$ cat src/rtl/mcs4_pkg.sv
// Shared types for the MCS-4 bus master: subcycle order, I/O command codes and
// the OPR value that marks an I/O instruction.
package mcs4_pkg;

    typedef enum logic [2:0] {
        SubA1, SubA2, SubA3, SubM1, SubM2, SubX1, SubX2, SubX3
    } subcycle_e;

    typedef enum logic [1:0] {
        IoNone = 2'd0,
        IoSrc  = 2'd1,
        IoWrr  = 2'd2,
        IoRdr  = 2'd3
    } io_cmd_e;

    localparam logic [3:0] OPR_IO = 4'hE;

    function automatic subcycle_e next_subcycle(subcycle_e s);
        return subcycle_e'(s + 3'd1);
    endfunction

endpackage

$ cat src/rtl/i4004_bus_master_if.sv
// Pad-side and host-side signals of the 4004 bus master, grouped for the DUT
// (master) and its environment (slave).
interface i4004_bus_master_if;
    logic        clk1_pad;
    logic        clk2_pad;
    logic        sync_pad;
    logic        cmrom_pad;
    logic [3:0]  data_pad;
    logic [3:0]  data_out;
    logic        data_dir;
    logic [11:0] pc;
    logic [3:0]  opr;
    logic [3:0]  opa;
    logic        instr_valid;
    logic [1:0]  io_cmd;
    logic [3:0]  io_data;
    logic [3:0]  rd_data;
    logic        rd_valid;

    modport master (
        output clk1_pad, clk2_pad, sync_pad, cmrom_pad, data_out, data_dir,
        output opr, opa, instr_valid, rd_data, rd_valid,
        input  data_pad, pc, io_cmd, io_data
    );

    modport slave (
        input  clk1_pad, clk2_pad, sync_pad, cmrom_pad, data_out, data_dir,
        input  opr, opa, instr_valid, rd_data, rd_valid,
        output data_pad, pc, io_cmd, io_data
    );
endinterface

$ cat src/rtl/i4004_phase_gen.sv
// Divider / quarter / subcycle sequencer with registered clk1, clk2 and sync.
// Exports the current phase plus the phase of the next tick for registered outputs.
module i4004_phase_gen
    import mcs4_pkg::*;
#(
    parameter int unsigned PHASE_DIV = 1
) (
    input  logic      sysclk,
    input  logic      poc,
    output subcycle_e subcycle,
    output logic [1:0] quarter,
    output logic      tick_last,
    output subcycle_e nxt_subcycle,
    output logic [1:0] nxt_quarter,
    output logic      nxt_enter,
    output logic      nxt_last,
    output logic      clk1,
    output logic      clk2,
    output logic      sync
);

    localparam logic [3:0] DIV_LAST = 4'(PHASE_DIV - 1);

    logic       run_q;
    logic [3:0] div_q, div_d;
    logic [1:0] qtr_q, qtr_d;
    subcycle_e  sub_q, sub_d;

    // Phase is frozen until the first tick after reset so X3 Q0 is shown in full.
    always_comb begin
        div_d = div_q;
        qtr_d = qtr_q;
        sub_d = sub_q;
        if (run_q) begin
            if (div_q == DIV_LAST) begin
                div_d = '0;
                qtr_d = qtr_q + 2'd1;
                if (qtr_q == 2'd3) begin
                    sub_d = next_subcycle(sub_q);
                end
            end else begin
                div_d = div_q + 4'd1;
            end
        end
    end

    always_ff @(posedge sysclk or posedge poc) begin
        if (poc) begin
            run_q <= 1'b0;
            div_q <= '0;
            qtr_q <= '0;
            sub_q <= SubX3;
            clk1  <= 1'b0;
            clk2  <= 1'b0;
            sync  <= 1'b0;
        end else begin
            run_q <= 1'b1;
            div_q <= div_d;
            qtr_q <= qtr_d;
            sub_q <= sub_d;
            clk1  <= (qtr_d == 2'd0);
            clk2  <= (qtr_d == 2'd2);
            sync  <= (sub_d == SubX3);
        end
    end

    assign subcycle     = sub_q;
    assign quarter      = qtr_q;
    assign tick_last    = run_q && (div_q == DIV_LAST);
    assign nxt_subcycle = sub_d;
    assign nxt_quarter  = qtr_d;
    assign nxt_enter    = !run_q || tick_last;
    assign nxt_last     = (div_d == DIV_LAST);

endmodule

$ cat src/rtl/i4004_bus_master.sv
// 4004-style bus master: address out, instruction fetch and, with MCS4_BUS_IO_EN
// defined, the SRC/WRR/RDR I/O phase in X2.
module i4004_bus_master
    import mcs4_pkg::*;
#(
    parameter int unsigned PHASE_DIV = 1
) (
    input  logic sysclk,
    input  logic poc,
    i4004_bus_master_if.master bus
);

    subcycle_e  sub, nxt_sub;
    logic [1:0] qtr, nxt_qtr;
    logic       tick_last, nxt_enter, nxt_last;
    logic       clk1, clk2, sync;

    i4004_phase_gen #(.PHASE_DIV(PHASE_DIV)) u_phase (
        .sysclk      (sysclk),
        .poc         (poc),
        .subcycle    (sub),
        .quarter     (qtr),
        .tick_last   (tick_last),
        .nxt_subcycle(nxt_sub),
        .nxt_quarter (nxt_qtr),
        .nxt_enter   (nxt_enter),
        .nxt_last    (nxt_last),
        .clk1        (clk1),
        .clk2        (clk2),
        .sync        (sync)
    );

    logic [11:0] pc_q, pc_s;
    logic [3:0]  opr_q, opa_q, dout_q, dout_d;
    logic        dir_q, dir_d, cm_q, cm_d, iv_q, iv_d;
    logic        enter_a1, cap_opr, cap_opa;

    // pc is only taken on the tick that enters A1 Q0.
    assign enter_a1 = nxt_enter && (nxt_sub == SubA1) && (nxt_qtr == 2'd0);
    assign pc_s     = enter_a1 ? bus.pc : pc_q;
    assign cap_opr  = tick_last && (sub == SubM1) && (qtr == 2'd2);
    assign cap_opa  = tick_last && (sub == SubM2) && (qtr == 2'd2);
    assign iv_d     = nxt_last && (nxt_sub == SubM2) && (nxt_qtr == 2'd3);

`ifdef MCS4_BUS_IO_EN
    io_cmd_e    cmd_q, cmd_s;
    logic [3:0] io_q, io_s, rd_q;
    logic       rv_q, enter_x1, cap_rd;

    assign enter_x1 = nxt_enter && (nxt_sub == SubX1) && (nxt_qtr == 2'd0);
    assign cmd_s    = enter_x1 ? io_cmd_e'(bus.io_cmd) : cmd_q;
    assign io_s     = enter_x1 ? bus.io_data : io_q;
    assign cap_rd   = tick_last && (sub == SubX2) && (qtr == 2'd2) && (cmd_q == IoRdr);

    always_ff @(posedge sysclk or posedge poc) begin
        if (poc) begin
            cmd_q <= IoNone;
            io_q  <= '0;
            rd_q  <= '0;
            rv_q  <= 1'b0;
        end else begin
            cmd_q <= cmd_s;
            io_q  <= io_s;
            rv_q  <= cap_rd;
            if (cap_rd) begin
                rd_q <= bus.data_pad;
            end
        end
    end

    assign bus.rd_data  = rd_q;
    assign bus.rd_valid = rv_q;
`else
    logic unused_io;
    assign unused_io    = ^{bus.io_cmd, bus.io_data};
    assign bus.rd_data  = '0;
    assign bus.rd_valid = 1'b0;
`endif

    // Bus drive for the tick about to start; released bus always reads as zero.
    always_comb begin
        dout_d = '0;
        dir_d  = 1'b0;
        cm_d   = 1'b0;
        case (nxt_sub)
            SubA1: begin
                dout_d = pc_s[3:0];
                dir_d  = 1'b1;
            end
            SubA2: begin
                dout_d = pc_s[7:4];
                dir_d  = 1'b1;
            end
            SubA3: begin
                dout_d = pc_s[11:8];
                dir_d  = 1'b1;
                cm_d   = 1'b1;
            end
`ifdef MCS4_BUS_IO_EN
            SubM2: cm_d = (opr_q == OPR_IO);
            SubX2: begin
                case (cmd_s)
                    IoSrc: begin
                        dout_d = io_s;
                        dir_d  = 1'b1;
                        cm_d   = 1'b1;
                    end
                    IoWrr: begin
                        dout_d = io_s;
                        dir_d  = 1'b1;
                    end
                    default: ;
                endcase
            end
`endif
            default: ;
        endcase
    end

    always_ff @(posedge sysclk or posedge poc) begin
        if (poc) begin
            pc_q   <= '0;
            opr_q  <= '0;
            opa_q  <= '0;
            dout_q <= '0;
            dir_q  <= 1'b0;
            cm_q   <= 1'b0;
            iv_q   <= 1'b0;
        end else begin
            pc_q   <= pc_s;
            dout_q <= dout_d;
            dir_q  <= dir_d;
            cm_q   <= cm_d;
            iv_q   <= iv_d;
            if (cap_opr) begin
                opr_q <= bus.data_pad;
            end
            if (cap_opa) begin
                opa_q <= bus.data_pad;
            end
        end
    end

    assign bus.clk1_pad    = clk1;
    assign bus.clk2_pad    = clk2;
    assign bus.sync_pad    = sync;
    assign bus.cmrom_pad   = cm_q;
    assign bus.data_out    = dout_q;
    assign bus.data_dir    = dir_q;
    assign bus.opr         = opr_q;
    assign bus.opa         = opa_q;
    assign bus.instr_valid = iv_q;

endmodule

$ cat src/flat_wrapper.sv
// flat-port wrapper written by rule: the top's interface ports become plain ports
module i4004_bus_master_flat import mcs4_pkg::*;
#(
    parameter int unsigned PHASE_DIV = 1
)
  (sysclk, poc, bus_clk1_pad, bus_clk2_pad, bus_sync_pad, bus_cmrom_pad, bus_data_out, bus_data_dir, bus_opr, bus_opa, bus_instr_valid, bus_rd_data, bus_rd_valid, bus_data_pad, bus_pc, bus_io_cmd, bus_io_data);
  i4004_bus_master_if bus_i ();
  input  logic sysclk;
  input  logic poc;
  output wire logic [$bits(bus_i.clk1_pad)-1:0] bus_clk1_pad;
  output wire logic [$bits(bus_i.clk2_pad)-1:0] bus_clk2_pad;
  output wire logic [$bits(bus_i.sync_pad)-1:0] bus_sync_pad;
  output wire logic [$bits(bus_i.cmrom_pad)-1:0] bus_cmrom_pad;
  output wire logic [$bits(bus_i.data_out)-1:0] bus_data_out;
  output wire logic [$bits(bus_i.data_dir)-1:0] bus_data_dir;
  output wire logic [$bits(bus_i.opr)-1:0] bus_opr;
  output wire logic [$bits(bus_i.opa)-1:0] bus_opa;
  output wire logic [$bits(bus_i.instr_valid)-1:0] bus_instr_valid;
  output wire logic [$bits(bus_i.rd_data)-1:0] bus_rd_data;
  output wire logic [$bits(bus_i.rd_valid)-1:0] bus_rd_valid;
  input wire logic [$bits(bus_i.data_pad)-1:0] bus_data_pad;
  input wire logic [$bits(bus_i.pc)-1:0] bus_pc;
  input wire logic [$bits(bus_i.io_cmd)-1:0] bus_io_cmd;
  input wire logic [$bits(bus_i.io_data)-1:0] bus_io_data;
  assign bus_clk1_pad = bus_i.clk1_pad;
  assign bus_clk2_pad = bus_i.clk2_pad;
  assign bus_sync_pad = bus_i.sync_pad;
  assign bus_cmrom_pad = bus_i.cmrom_pad;
  assign bus_data_out = bus_i.data_out;
  assign bus_data_dir = bus_i.data_dir;
  assign bus_opr = bus_i.opr;
  assign bus_opa = bus_i.opa;
  assign bus_instr_valid = bus_i.instr_valid;
  assign bus_rd_data = bus_i.rd_data;
  assign bus_rd_valid = bus_i.rd_valid;
  assign bus_i.data_pad = bus_data_pad;
  assign bus_i.pc = bus_pc;
  assign bus_i.io_cmd = bus_io_cmd;
  assign bus_i.io_data = bus_io_data;
  i4004_bus_master #(.PHASE_DIV(PHASE_DIV)) u_core (.sysclk(sysclk), .poc(poc), .bus(bus_i));
endmodule
$ cat config.mk
export PLATFORM = ihp-sg13g2
export DESIGN_NAME = i4004_bus_master_flat
export DESIGN_NICKNAME = d
export VERILOG_FILES = /design/src/rtl/mcs4_pkg.sv /design/src/rtl/i4004_bus_master_if.sv /design/src/rtl/i4004_phase_gen.sv /design/src/rtl/i4004_bus_master.sv /design/src/flat_wrapper.sv
export SDC_FILE = /design/constraint.sdc
export NUM_CORES = 1
export LEC_CHECK = 0
export ABC_CLOCK_PERIOD_IN_PS = 1200
export BUFFER_PORTS_ARGS = -buffer_cell sg13g2_buf_2
export CAP_MARGIN = 20
export CORE_MARGIN = 22
export CORE_UTILIZATION = 48
export CTS_CLUSTER_SIZE = 6
export DETAILED_ROUTE_END_ITERATION = 16
export PLACE_DENSITY = 0.77
export SYNTH_ARGS = -nofsm -noshare
export SYNTH_HDL_FRONTEND = slang
export SYNTH_SLANG_ARGS = --single-unit
$ cat constraint.sdc
create_clock -name sysclk -period 1.2 [get_ports sysclk]
set_clock_uncertainty 0.05 [all_clocks]
set_input_delay 0.12 -clock sysclk [delete_from_list [all_inputs] [get_ports sysclk]]
set_output_delay 0.12 -clock sysclk [all_outputs]
set_load 0.05 [all_outputs]
==> metrics.md, run 1 <==
| Metric | Value |
|---|---|
| Clock transition at path regs | 40 ps |
| Worst hold path class | in2reg |
| First-pass GRT wire length | between 8000 and 9000 um |
| Synthesized flop and latch total | 40 |
| DRC violations left | 0 |
| Clk network pwr share | 0.114 |
| Ratio of cells with drive above 1 in the final layout | 0.254 |
| # rows | 22 |
| Die Span Y | 128 um |
| Seq/Total Area, Yosys | 0.578 |
| Slack of the critical path | -26.0 ps |
| Max-fanout violation count | 0 |
| Final ANT Viol Nets | 0 |
| Largest net degree at the start of global routing | 9 |
| Relative slew slack | 0.913 |
| Avg Inst Size Synth | 19.5 um2 |
| Overall power | around 4700 uW |
| Most frequent cells in the layout | buf_2 (40), dfrbpq_1 (39), buf_1 (26) |
| Port bufs | 35 |
| Metal3 WL | approximately 2200 um |
| Sw Ratio | 0.283 |
| Final hold violations | 0 |
| Pwr/cell area | 1160 nW/um2 |
| Combinational power share | 0.313 |
| Chip width | 128 um |
| Via count | 1345 |
| Crit. Startpoint | u_core.u_phase.div_q[3]$_DFF_PP0_ |
| Leakage | a little over 0.2 uW |
| Most common cell after layout, fill and taps aside | buf_2 |
| Worst slew pin tran | 218 ps |
| Clock sinks | 40 |
| Wire length on Metal2 | 3340 um |
| Core Util, Final | 0.586 |
| Diode count | 0 |
| Final Setup Violations | 4 |
| Critical Setup Path Class | reg2reg |
| Overflow after GRT | 0 |
| Hold buffer count at CTS | 0 |
| Worst vdd ir | 6990 uV |
| CTS tree | done |
| Area Overhead vs Synth | 20.0% |
| Cell Area, Synth | 3390 um2 |
| First drt pass iteration count | 4 |
| CP endpoint kind | flop |
| Root Driver | buf_4 |
| Initial Utilization | 0.488 |
| WP data required | 1250 ps |
| Fin Hold WS | 34.3 ps |
| GR Util All Layers | 0.0488 |
| Flop2flop setup slack | -30 ps |
| Sequential share of power | 0.573 |
| CP Max Fanout | 5 |
| Die area | 16400 um2 |
| Reg2Reg Capture Point | u_core.bus.data_out[3]$_DFF_PP0_ |
| P_int | 3390 uW |
| Status | finished, violations left |
| Vias in the first global route | 1415 |
| Via density per instance | around 5.5 |
| Core outline area | 6950 um2 |
| Top Ports | between 40 and 50 |
| Ys flop type | dfrbpq_1 |
| Post-Route WL | 5550 um |
| Initial antenna violation count | 0 |
| CP Capture Point | u_core.bus.data_out[3]$_DFF_PP0_ |
| Tap Cells | 0 |
| Switch Pwr | 1340 uW |
| Max Slew Vio Count | 0 |
| Final Wtd Congestion | about 0.47 |
| Htree depth | 3 |
| Total CTS buffers | 9 |
| Cell count of the worst reg-to-reg path | 8 |
| Nets | 270 |
| Max clock buf depth | 2 |
| Failing checks | negative setup slack |
| DPL Wire Length | 4360 um |
| Wire per inst | approximately 23 um |
| RSZ-0062 raised after global routing | true |
| Ys Warns | 1 |
| Crit path launch type | flop |
| Syn Inst Count | 174 |
| Worst path arrival time | 1280 ps |
| R2R Path Start | u_core.u_phase.div_q[3]$_DFF_PP0_ |
| Period utilization | 1.02 |
| Detailed Route Iter0 Violations | between 40 and 50 |
| Cell variety after synth | 31 |
| Clock Latency Late Sink | 220 ps |
| Period minus WS final | around 1200 ps |
| # Max-Cap Violations | 0 |
| Wire length on Metal4 | 31 um |
| Fmax | 816 MHz |
[state kept, by name (all words and copies together) (netlist names)]
name,flops
u_core.u_phase.div_q,4
u_core.bus.opa,4
u_core.u_phase.sync,1
u_core.u_phase.quarter,2
u_core.bus.opr,4
u_core.u_phase.run_q,1
u_core.bus.cmrom_pad,1
u_core.pc_q,12
u_core.u_phase.clk1,1
u_core.u_phase.subcycle,3
u_core.bus.instr_valid,1
u_core.bus.data_out,4
u_core.u_phase.clk2,1
u_core.bus.data_dir,1
[logic make-up after synthesis]
kind of cell / Yosys count / synth area share
buffers and inverters: 17 / 0.0385
XOR/XNOR: 8 / 0.0342
AO/OA/AOI/OAI: 16 / 0.0460
multiplexers: 20 / 0.107
AND/OR/NAND/NOR: 71 / 0.192
other: 2 / 0.00428
flip-flops: 40 / 0.578
[power by group through the flow]
stage / clock (uW) / combinational, uW / sequential [uW]
6_report: 538 / 1480 / 2710
3_5_place_dp: 0 / 1430 / 2740
4_1_cts: 556 / 1440 / 2720
5_1_grt: 601 / 1590 / 2750
3_3_place_gp: 0 / 1400 / 2720
2_1_floorplan: 0 / 749 / 3000
[stage by stage]
stage / worst slack (ps) / area, um2 / setup TNS [ps] / instances
2_1_floorplan: 1.95 / 3420 / 0 / 178
3_3_place_gp: -8.82 / 3880 / -8.82 / 231
3_5_place_dp: -9.72 / 3880 / -14.3 / 231
4_1_cts: -29.5 / 4020 / -59.0 / 241
5_1_grt: -92.8 / 4070 / -419 / 244
6_report: -26.0 / 4070 / -50.1 / 244
[Yosys cell counts, types with 2 or more instances]
cell      instances  area share
a21oi_1           3      0.0080
xnor2_1           5       0.021
buf_1             9       0.019
nor3_2            2      0.0096
inv_1             5      0.0080
nand2_1          12       0.026
nand4_1           3      0.0096
nor2_1           22       0.047
and2_1            3      0.0080
buf_4             2      0.0086
nor3_1            3      0.0080
mux2_1           20        0.11
o21ai_1           8       0.021
nand2b_1          3      0.0080
nand3_1          13       0.035
a22oi_1           4       0.013
dfrbpq_1         40        0.58
xor2_1            3       0.013
nor4_2            2       0.013
[worst min path at each step]
stage | slack (ps) | cells after the start | end | start
floorplan | 200 | 1 | u_core.bus.opa[0]$_DFFE_PP0P_ | bus_data_pad[0]
global placement | 260 | 1 | u_core.bus.opa[2]$_DFFE_PP0P_ | u_core.bus.opa[2]$_DFFE_PP0P_
detailed placement | 260 | 2 | u_core.bus.data_out[0]$_DFF_PP0_ | u_core.pc_q[8]$_DFF_PP0_
CTS | 30 | 2 | u_core.pc_q[11]$_DFF_PP0_ | bus_pc[11]
global route | 20 | 2 | u_core.bus.opr[2]$_DFFE_PP0P_ | bus_data_pad[2]
finish | 30 | 2 | u_core.pc_q[11]$_DFF_PP0_ | bus_pc[11]
[final cells by class]
class / count / area [um2]
tie cells: 6 / 43.5
fillers: 361 / 2880
repair buffers: 69 / 604
flip-flops and latches: 40 / 1960
inverters: 5 / 27.2
multi-input cells: 115 / 1300
clock buffers: 9 / 131
[routing by layer]
metal   track usage  up-vias  part of all wire
Metal4     0.000590        0            0.0056
Metal3       0.0684       10              0.39
Metal1            -      757                 -
Metal5            0        -                 0
Metal2        0.135      578              0.60
[what timing repair did]
| item | in CTS | in global routing |
|---|---|---|
| setup buffers | 1 | 3 |
| gates resized for setup | 1 | 4 |
| setup endpoints to repair | 4 | 19 |
| pin swaps | 4 | 3 |
[critical path, stage by stage (launching register included)]
cell and delay (ps):
dfrbpq_1 180, nor3_2 160, nand4_1 170, buf_1 110, or3_1 140, a21oi_2 90
buf_8 100, nand2_1 60, nand3_1 50
Power figures use the tool's default switching activity.
==> run 2, diff against run 1 <==
--- a/config.mk
+++ b/config.mk
@@ -8,7 +8,6 @@
 export ABC_CLOCK_PERIOD_IN_PS = 1200
 export BUFFER_PORTS_ARGS = -buffer_cell sg13g2_buf_2
 export CAP_MARGIN = 20
-export CORE_MARGIN = 22
 export CORE_UTILIZATION = 48
 export CTS_CLUSTER_SIZE = 6
 export DETAILED_ROUTE_END_ITERATION = 16
==> constraint.sdc (replaced) <==
create_clock -name sysclk -period 1.2 [get_ports sysclk]
set_clock_uncertainty 0.05 [all_clocks]
set_input_delay 0.06 -clock sysclk [delete_from_list [all_inputs] [get_ports sysclk]]
set_output_delay 0.06 -clock sysclk [all_outputs]
set_load 0.05 [all_outputs]
==> metrics.md, run 2 (synthesis gave the netlist of run 1 again) <==
| Metric | Value |
|---|---|
| Worst path arrival time | 1240 ps (was 1280 ps) |
| Area Overhead vs Synth | 29.4% (was 20.0%) |
| Number of flip-flops in the largest register | 12 (unchanged) |
| Initial Utilization | 0.511 (was 0.488) |
| Pwr/cell area | 1090 nW/um2 (was 1160 nW/um2) |
| Filler cells | 324 (was 361) |
| Final hold violations | 0 (unchanged) |
| Tap Cells | 0 (unchanged) |
| Via count | 1457 (was 1345) |
| RSZ-0062 raised after global routing | true (unchanged) |
| Port bufs | 35 (unchanged) |
| Detailed Route Iter0 Violations | 74 (was 48) |
| Core outline area | 6630 um2 (was 6950 um2) |
| Total CTS buffers | 9 (unchanged) |
| Clock Latency Late Sink | 230 ps (was 220 ps) |
| CP Max Fanout | 4 (was 5) |
| Finished Layout Cells | 270 (was 244) |
| Crit path launch type | flop (unchanged) |
| # rows | 21 (was 22) |
| Worst slack, placed | -7.87 ps (was -9.72 ps) |
| Critical Setup Path Class | reg2reg (unchanged) |
| Largest reg by FF count | u_core.pc_q (unchanged) |
| GR Util All Layers | 0.0653 (was 0.0488) |
| Vias in the first global route | 1545 (was 1415) |
| Max-fanout violation count | 0 (unchanged) |
| Initial antenna violation count | 0 (unchanged) |
| # placed instances | 240 (was 231) |
| Period minus WS final | 1180 ps (was 1230 ps) |
| Finished layout cell area | 4390 um2 (was 4070 um2) |
| Clock transition at path regs | 40 ps (about the same) |
| Worst hold path class | in2reg (unchanged) |
| # Max-Cap Violations | 0 (unchanged) |
| Top Ports | 47 (unchanged) |
| Area after DPL | 3950 um2 (was 3880 um2) |
| Post-Route WL | 5920 um (was 5550 um) |
| Final Wtd Congestion | 0.505 (was 0.472) |
| Leakage | 0.168 uW (was 0.204 uW) |
| Most frequent cells in the layout | buf_2 (43), dfrbpq_1 (40), buf_1 (35) (was buf_2 (40), dfrbpq_1 (39), buf_1 (26)) |
| Ratio of cells with drive above 1 in the final layout | 0.230 (was 0.254) |
| Htree depth | 3 (unchanged) |
| Status | finished, final reports clean (was finished, violations left) |
| Max clock buf depth | 2 (unchanged) |
| Wire per inst | 21.9 um (was 22.7 um) |
| Nets | 296 (was 270) |
| Die area | 14200 um2 (was 16400 um2) |
| First-pass GRT wire length | 10100 um (was 8530 um) |
| Diode count | 0 (unchanged) |
| DPL Wire Length | 4360 um (about the same) |
| CTS tree | done (unchanged) |
| Multi-input gate area | 1300 um2 (about the same) |
| Chip width | 119 um (was 128 um) |
| Final ANT Viol Nets | 0 (unchanged) |
| DRC violations left | 0 (unchanged) |
| Via density per instance | 5.40 (was 5.51) |
| Period utilization | 0.986 (was 1.02) |
| Final Setup Violations | 0 (was 4) |
| Fmax | 845 MHz (was 816 MHz) |
| Worst vdd ir | 6680 uV (was 6990 uV) |
| Max Slew Vio Count | 0 (unchanged) |
| WP data required | 1260 ps (was 1250 ps) |
| Most common cell after layout, fill and taps aside | buf_2 (unchanged) |
| Clock sinks | 40 (unchanged) |
| CP endpoint kind | flop (unchanged) |
| First drt pass iteration count | 4 (unchanged) |
| Root Driver | buf_4 (unchanged) |
| Overflow after GRT | 0 (unchanged) |
| Largest net degree at the start of global routing | 9 (unchanged) |
| Slack of the critical path | 17.3 ps (was -26.0 ps) |
| Die Span Y | 119 um (was 128 um) |
| Reg area | 1960 um2 (about the same) |
| Worst slew pin tran | 209 ps (was 218 ps) |
| Relative slew slack | 0.917 (was 0.913) |
run 2: cell types whose count changed in the layout (fill, tap and decap cells not counted):
cell and change:
nand2_1 +1, buf_1 +9, buf_2 +3, buf_4 -1
nand2_2 -1, dlygate4sd3_1 +15, dfrbpq_1 +1, dfrbpq_2 -1
run 2: repair_timing:
| item | in CTS | in global routing |
|---|---|---|
| endpoints found under the hold margin | 19 | 0 |
| setup endpoints to repair | 11 | 23 |
| pin swaps | 3 | 5 |
| setup buffers | 3 | 4 |
| gates resized for setup | 3 | 2 |
| hold buffers | 15 | 0 |
run 2: report_power, final:
part | internal, uW | switching (uW) | total (uW)
combinational | 626 | 913 | 1540
sequential | 2510 | 176 | 2690
clock | 274 | 275 | 549
total | 3410 | 1360 | 4780
run 2: path summary, 6_finish.rpt:
| path | start | endpoint | slack [ps] | cells past startpoint |
|---|---|---|---|---|
| worst max-delay path | u_core.u_phase.run_q$_DFF_PP0_ | u_core.bus.opa[0]$_DFFE_PP0P_ | 20 | 7 |
| worst min-delay path | bus_pc[7] | u_core.pc_q[7]$_DFF_PP0_ | 60 | 3 |
| worst max register to register | u_core.u_phase.run_q$_DFF_PP0_ | u_core.bus.opa[0]$_DFFE_PP0P_ | 20 | 7 |
| worst min register to register | u_core.pc_q[10]$_DFF_PP0_ | u_core.bus.data_out[2]$_DFF_PP0_ | 270 | 2 |
| max in group asynchronous | poc | u_core.bus.instr_valid$_DFF_PP0_ | 690 | 4 |
| min in group asynchronous | poc | u_core.u_phase.subcycle[1]$_DFF_PP1_ | 120 | 2 |
run 2: critical path, cell delays in order, from the launching register on:
cell and delay, ps:
dfrbpq_1 190, nor2b_2 130, buf_1 90, nand3_1 100, buf_2 110, nor4_2 80
buf_2 130, mux2_1 170
run 2: through the flow:
step	utilization	TNS [ps]	power (uW)	hold slack [ps]
2_1_floorplan	-	0	3750	139
3_3_place_gp	0.595	0	4140	204
3_5_place_dp	0.595	-15.8	4190	205
4_1_cts	0.657	0	4790	52.2
5_1_grt	0.662	-1490	5040	48.9
6_report	0.662	0	4780	60.7
run 2: per-layer routing:
metal   routed length [um]  up-vias  share of wire  global-route usage
Metal5                   0        -              0                   0
Metal4                  89        0          0.015                   0
Metal3                2390       25           0.40              0.0950
Metal2                3440      619           0.58               0.176
Metal1                   -      813              -                   -
run 2: cell type report:
type                    instances  area share
clock buffers                   9      0.0298
flip-flops and latches         40       0.447
multi-input cells             115       0.296
inverters                       5     0.00620
tie cells                       6     0.00993
repair buffers                 95       0.211
==> run 3, diff against run 2 <==
--- a/config.mk
+++ b/config.mk
@@ -6,12 +6,13 @@
 export NUM_CORES = 1
 export LEC_CHECK = 0
 export ABC_CLOCK_PERIOD_IN_PS = 1200
-export BUFFER_PORTS_ARGS = -buffer_cell sg13g2_buf_2
 export CAP_MARGIN = 20
-export CORE_UTILIZATION = 48
+export CORE_ASPECT_RATIO = 1.4
+export CORE_UTILIZATION = 49
 export CTS_CLUSTER_SIZE = 6
 export DETAILED_ROUTE_END_ITERATION = 16
-export PLACE_DENSITY = 0.77
+export DONT_BUFFER_PORTS = 1
+export PLACE_DENSITY = 0.74
 export SYNTH_ARGS = -nofsm -noshare
 export SYNTH_HDL_FRONTEND = slang
 export SYNTH_SLANG_ARGS = --single-unit
==> metrics.md, run 3 (synthesis gave the netlist of run 1 again) <==
| Metric | Value |
|---|---|
| Nets | 253 (was 296) |
| Die Span Y | 133 um (was 119 um) |
| Final Wtd Congestion | 0.497 (was 0.505) |
| Most common cell after layout, fill and taps aside | dfrbpq_1 (was buf_2) |
| Critical Path Slowest Stage Cell | dfrbpq_1 (unchanged) |
| Most Frequent Cell on Critical Path | nor3_2 (was buf_2) |
| Period minus WS final | 1180 ps (about the same) |
| Via density per instance | 6.09 (was 5.40) |
| Via count | 1383 (was 1457) |
| Fmax | 849 MHz (was 845 MHz) |
| First drt pass iteration count | 4 (unchanged) |
| CP Depth | 7 (unchanged) |
| Period utilization | 0.982 (was 0.986) |
| Multi-input gate area | 1300 um2 (about the same) |
| Setup TNS | 0 ps (unchanged) |
| Ratio of cells with drive above 1 in the final layout | 0.123 (was 0.230) |
| P_int | 3290 uW (was 3410 uW) |
| Worst slack, placed | -21.2 ps (was -7.87 ps) |
| Relative slew slack | 0.902 (was 0.917) |
| Total CTS buffers | 9 (unchanged) |
| Area Overhead vs Synth | 18.2% (was 29.4%) |
| # rows | 25 (was 21) |
| Die area | 14100 um2 (was 14200 um2) |
| Largest reg by FF count | u_core.pc_q (unchanged) |
| Crit path launch type | flop (unchanged) |
| Htree depth | 3 (unchanged) |
| First-pass GRT wire length | 9060 um (was 10100 um) |
| Final ANT Viol Nets | 0 (unchanged) |
| Reg area | 1960 um2 (about the same) |
| Finished layout cell area | 4010 um2 (was 4390 um2) |
| Diode count | 0 (unchanged) |
| Most frequent cells in the layout | dfrbpq_1 (38), buf_1 (27), nor2_1 (22) (was buf_2 (43), dfrbpq_1 (40), buf_1 (35)) |
| Wire length on Metal4 | 133 um (was 89 um) |
| Wire per inst | 25.3 um (was 21.9 um) |
| DPL Wire Length | 4390 um (was 4360 um) |
| Largest net degree at the start of global routing | 9 (unchanged) |
| CP Max Fanout | 5 (was 4) |
| Worst hold path class | in2async (was in2reg) |
| Top delay family on crit path | simple AND/OR/NAND/NOR gates (was buffers and inverters) |
| Status | finished, final reports clean (unchanged) |
| Final Setup Violations | 0 (unchanged) |
| Detailed Route Iter0 Violations | 92 (was 74) |
| Cell count of the worst reg-to-reg path | 7 (unchanged) |
| Worst slew pin tran | 246 ps (was 209 ps) |
| # Max-Cap Violations | 0 (unchanged) |
| DRC violations left | 0 (unchanged) |
| Top Ports | 47 (unchanged) |
| Clk network pwr share | 0.117 (was 0.115) |
| Chip width | 105 um (was 119 um) |
| Max-fanout violation count | 0 (unchanged) |
| Critical Setup Path Class | reg2reg (unchanged) |
| Port bufs | 0 (was 35) |
| Metal3 WL | 2040 um (was 2390 um) |
| Crit path largest cell delay | 190 ps (about the same) |
| Overflow after GRT | 0 (unchanged) |
| Final hold violations | 0 (unchanged) |
| Sw Ratio | 0.288 (was 0.285) |
| Core outline area | 6580 um2 (was 6630 um2) |
| Clock Latency Late Sink | 220 ps (was 230 ps) |
| Worst-path cell chain | nor3_2 > nand4_1 > buf_2 > xnor2_1 > nor3_2 > nand2_1 > nand3_1 (was nor2b_2 > buf_1 > nand3_1 > buf_2 > nor4_2 > buf_2 > mux2_1) |
| Clock sinks | 40 (unchanged) |
| Area after DPL | 3550 um2 (was 3950 um2) |
| Initial antenna violation count | 0 (unchanged) |
| Vias in the first global route | 1379 (was 1545) |
| Combinational power share | 0.211 (was 0.322) |
| Filler cells | 338 (was 324) |
| Worst path arrival time | 1230 ps (was 1240 ps) |
| Number of flip-flops in the largest register | 12 (unchanged) |
| Max Slew Vio Count | 0 (unchanged) |
| Worst vdd ir | 8270 uV (was 6680 uV) |
| GR Util All Layers | 0.0596 (was 0.0653) |
| Tap Cells | 0 (unchanged) |
| Slack of the critical path | 21.6 ps (was 17.3 ps) |
| Post-Route WL | 5750 um (was 5920 um) |
| RSZ-0062 raised after global routing | true (unchanged) |
| CTS tree | done (unchanged) |
| Clock transition at path regs | 40 ps (about the same) |
| Sequential share of power | 0.672 (was 0.563) |
| Switch Pwr | 1330 uW (was 1360 uW) |
| CP Buf/Inv Count | 1 (was 3) |
| Root Driver | buf_4 (unchanged) |
| CP endpoint kind | flop (unchanged) |
| WP data required | 1250 ps (was 1260 ps) |
| Wire length on Metal2 | 3570 um (was 3440 um) |
| Initial Utilization | 0.516 (was 0.511) |
| Pwr/cell area | 1150 nW/um2 (was 1090 nW/um2) |
| Max clock buf depth | 2 (unchanged) |
| Leakage | 0.184 uW (was 0.168 uW) |
## run 3: changes by cell type in the layout (fill, tap and decap cells not counted), sizes merged
cell         before  now
buf              89   45
dlygate4sd3      15   16
## run 3: per-stage QoR
stage | cells | hold WS, ps | power (uW) | util
after floorplan | 178 | 139 | 3750 | -
final | 227 | 54.3 | 4610 | 0.610
after CTS | 223 | 46.5 | 4570 | 0.601
after detailed placement | 196 | 141 | 3990 | 0.539
after global placement | 196 | 142 | 3930 | 0.539
after global routing | 227 | 40.1 | 4820 | 0.610
## run 3: area by class of cell
type	count	share of cell area
clock buffers	9	0.0326
inverters	5	0.00679
multi-input cells	115	0.323
flip-flops and latches	40	0.490
tie cells	6	0.0109
repair buffers	52	0.137
## run 3: layer usage
metal	part of all wire	up-vias	GRT usage
Metal1	-	724	-
Metal2	0.62	632	0.173
Metal3	0.36	27	0.0769
Metal4	0.023	0	0
Metal5	0	-	0
## run 3: what timing repair did
item | CTS | global route
setup buffers | 2 | 4
endpoints found under the hold margin | 20 | 0
hold buffers | 16 | 0
pin swaps | 2 | 6
gates resized for setup | 1 | 7
endpoints found under the setup margin | 4 | 21
gates cloned | 0 | 0
## run 3: final timing paths
path                                                 startpoint                                to  slack (ps)
setup / recovery              u_core.u_phase.div_q[3]$_DFF_PP0_  u_core.bus.data_out[1]$_DFF_PP0_          20
hold / removal                                              poc     u_core.bus.opa[3]$_DFFE_PP0P_          50
setup reg to reg              u_core.u_phase.div_q[3]$_DFF_PP0_  u_core.bus.data_out[1]$_DFF_PP0_          20
hold reg to reg            u_core.u_phase.subcycle[1]$_DFF_PP1_     u_core.u_phase.sync$_DFF_PP0_         250
max in group asynchronous                                   poc          u_core.pc_q[0]$_DFF_PP0_         720
min in group sysclk                                   bus_pc[1]  u_core.bus.data_out[1]$_DFF_PP0_          80
## run 3: power by group through the flow
stage,clock network [uW],registers [uW],logic (uW)
finish,539,3100,973
global route,604,3140,1070
CTS,552,3110,917
detailed placement,0,3120,865
global placement,0,3110,825
floorplan,0,3000,749
## run 3: worst reg2reg max path: stages (launching register included)
cell and delay [ps]:
dfrbpq_1 190, nor3_2 140, nand4_1 170, buf_2 130, xnor2_1 120, nor3_2 140, nand2_1 80, nand3_1 50
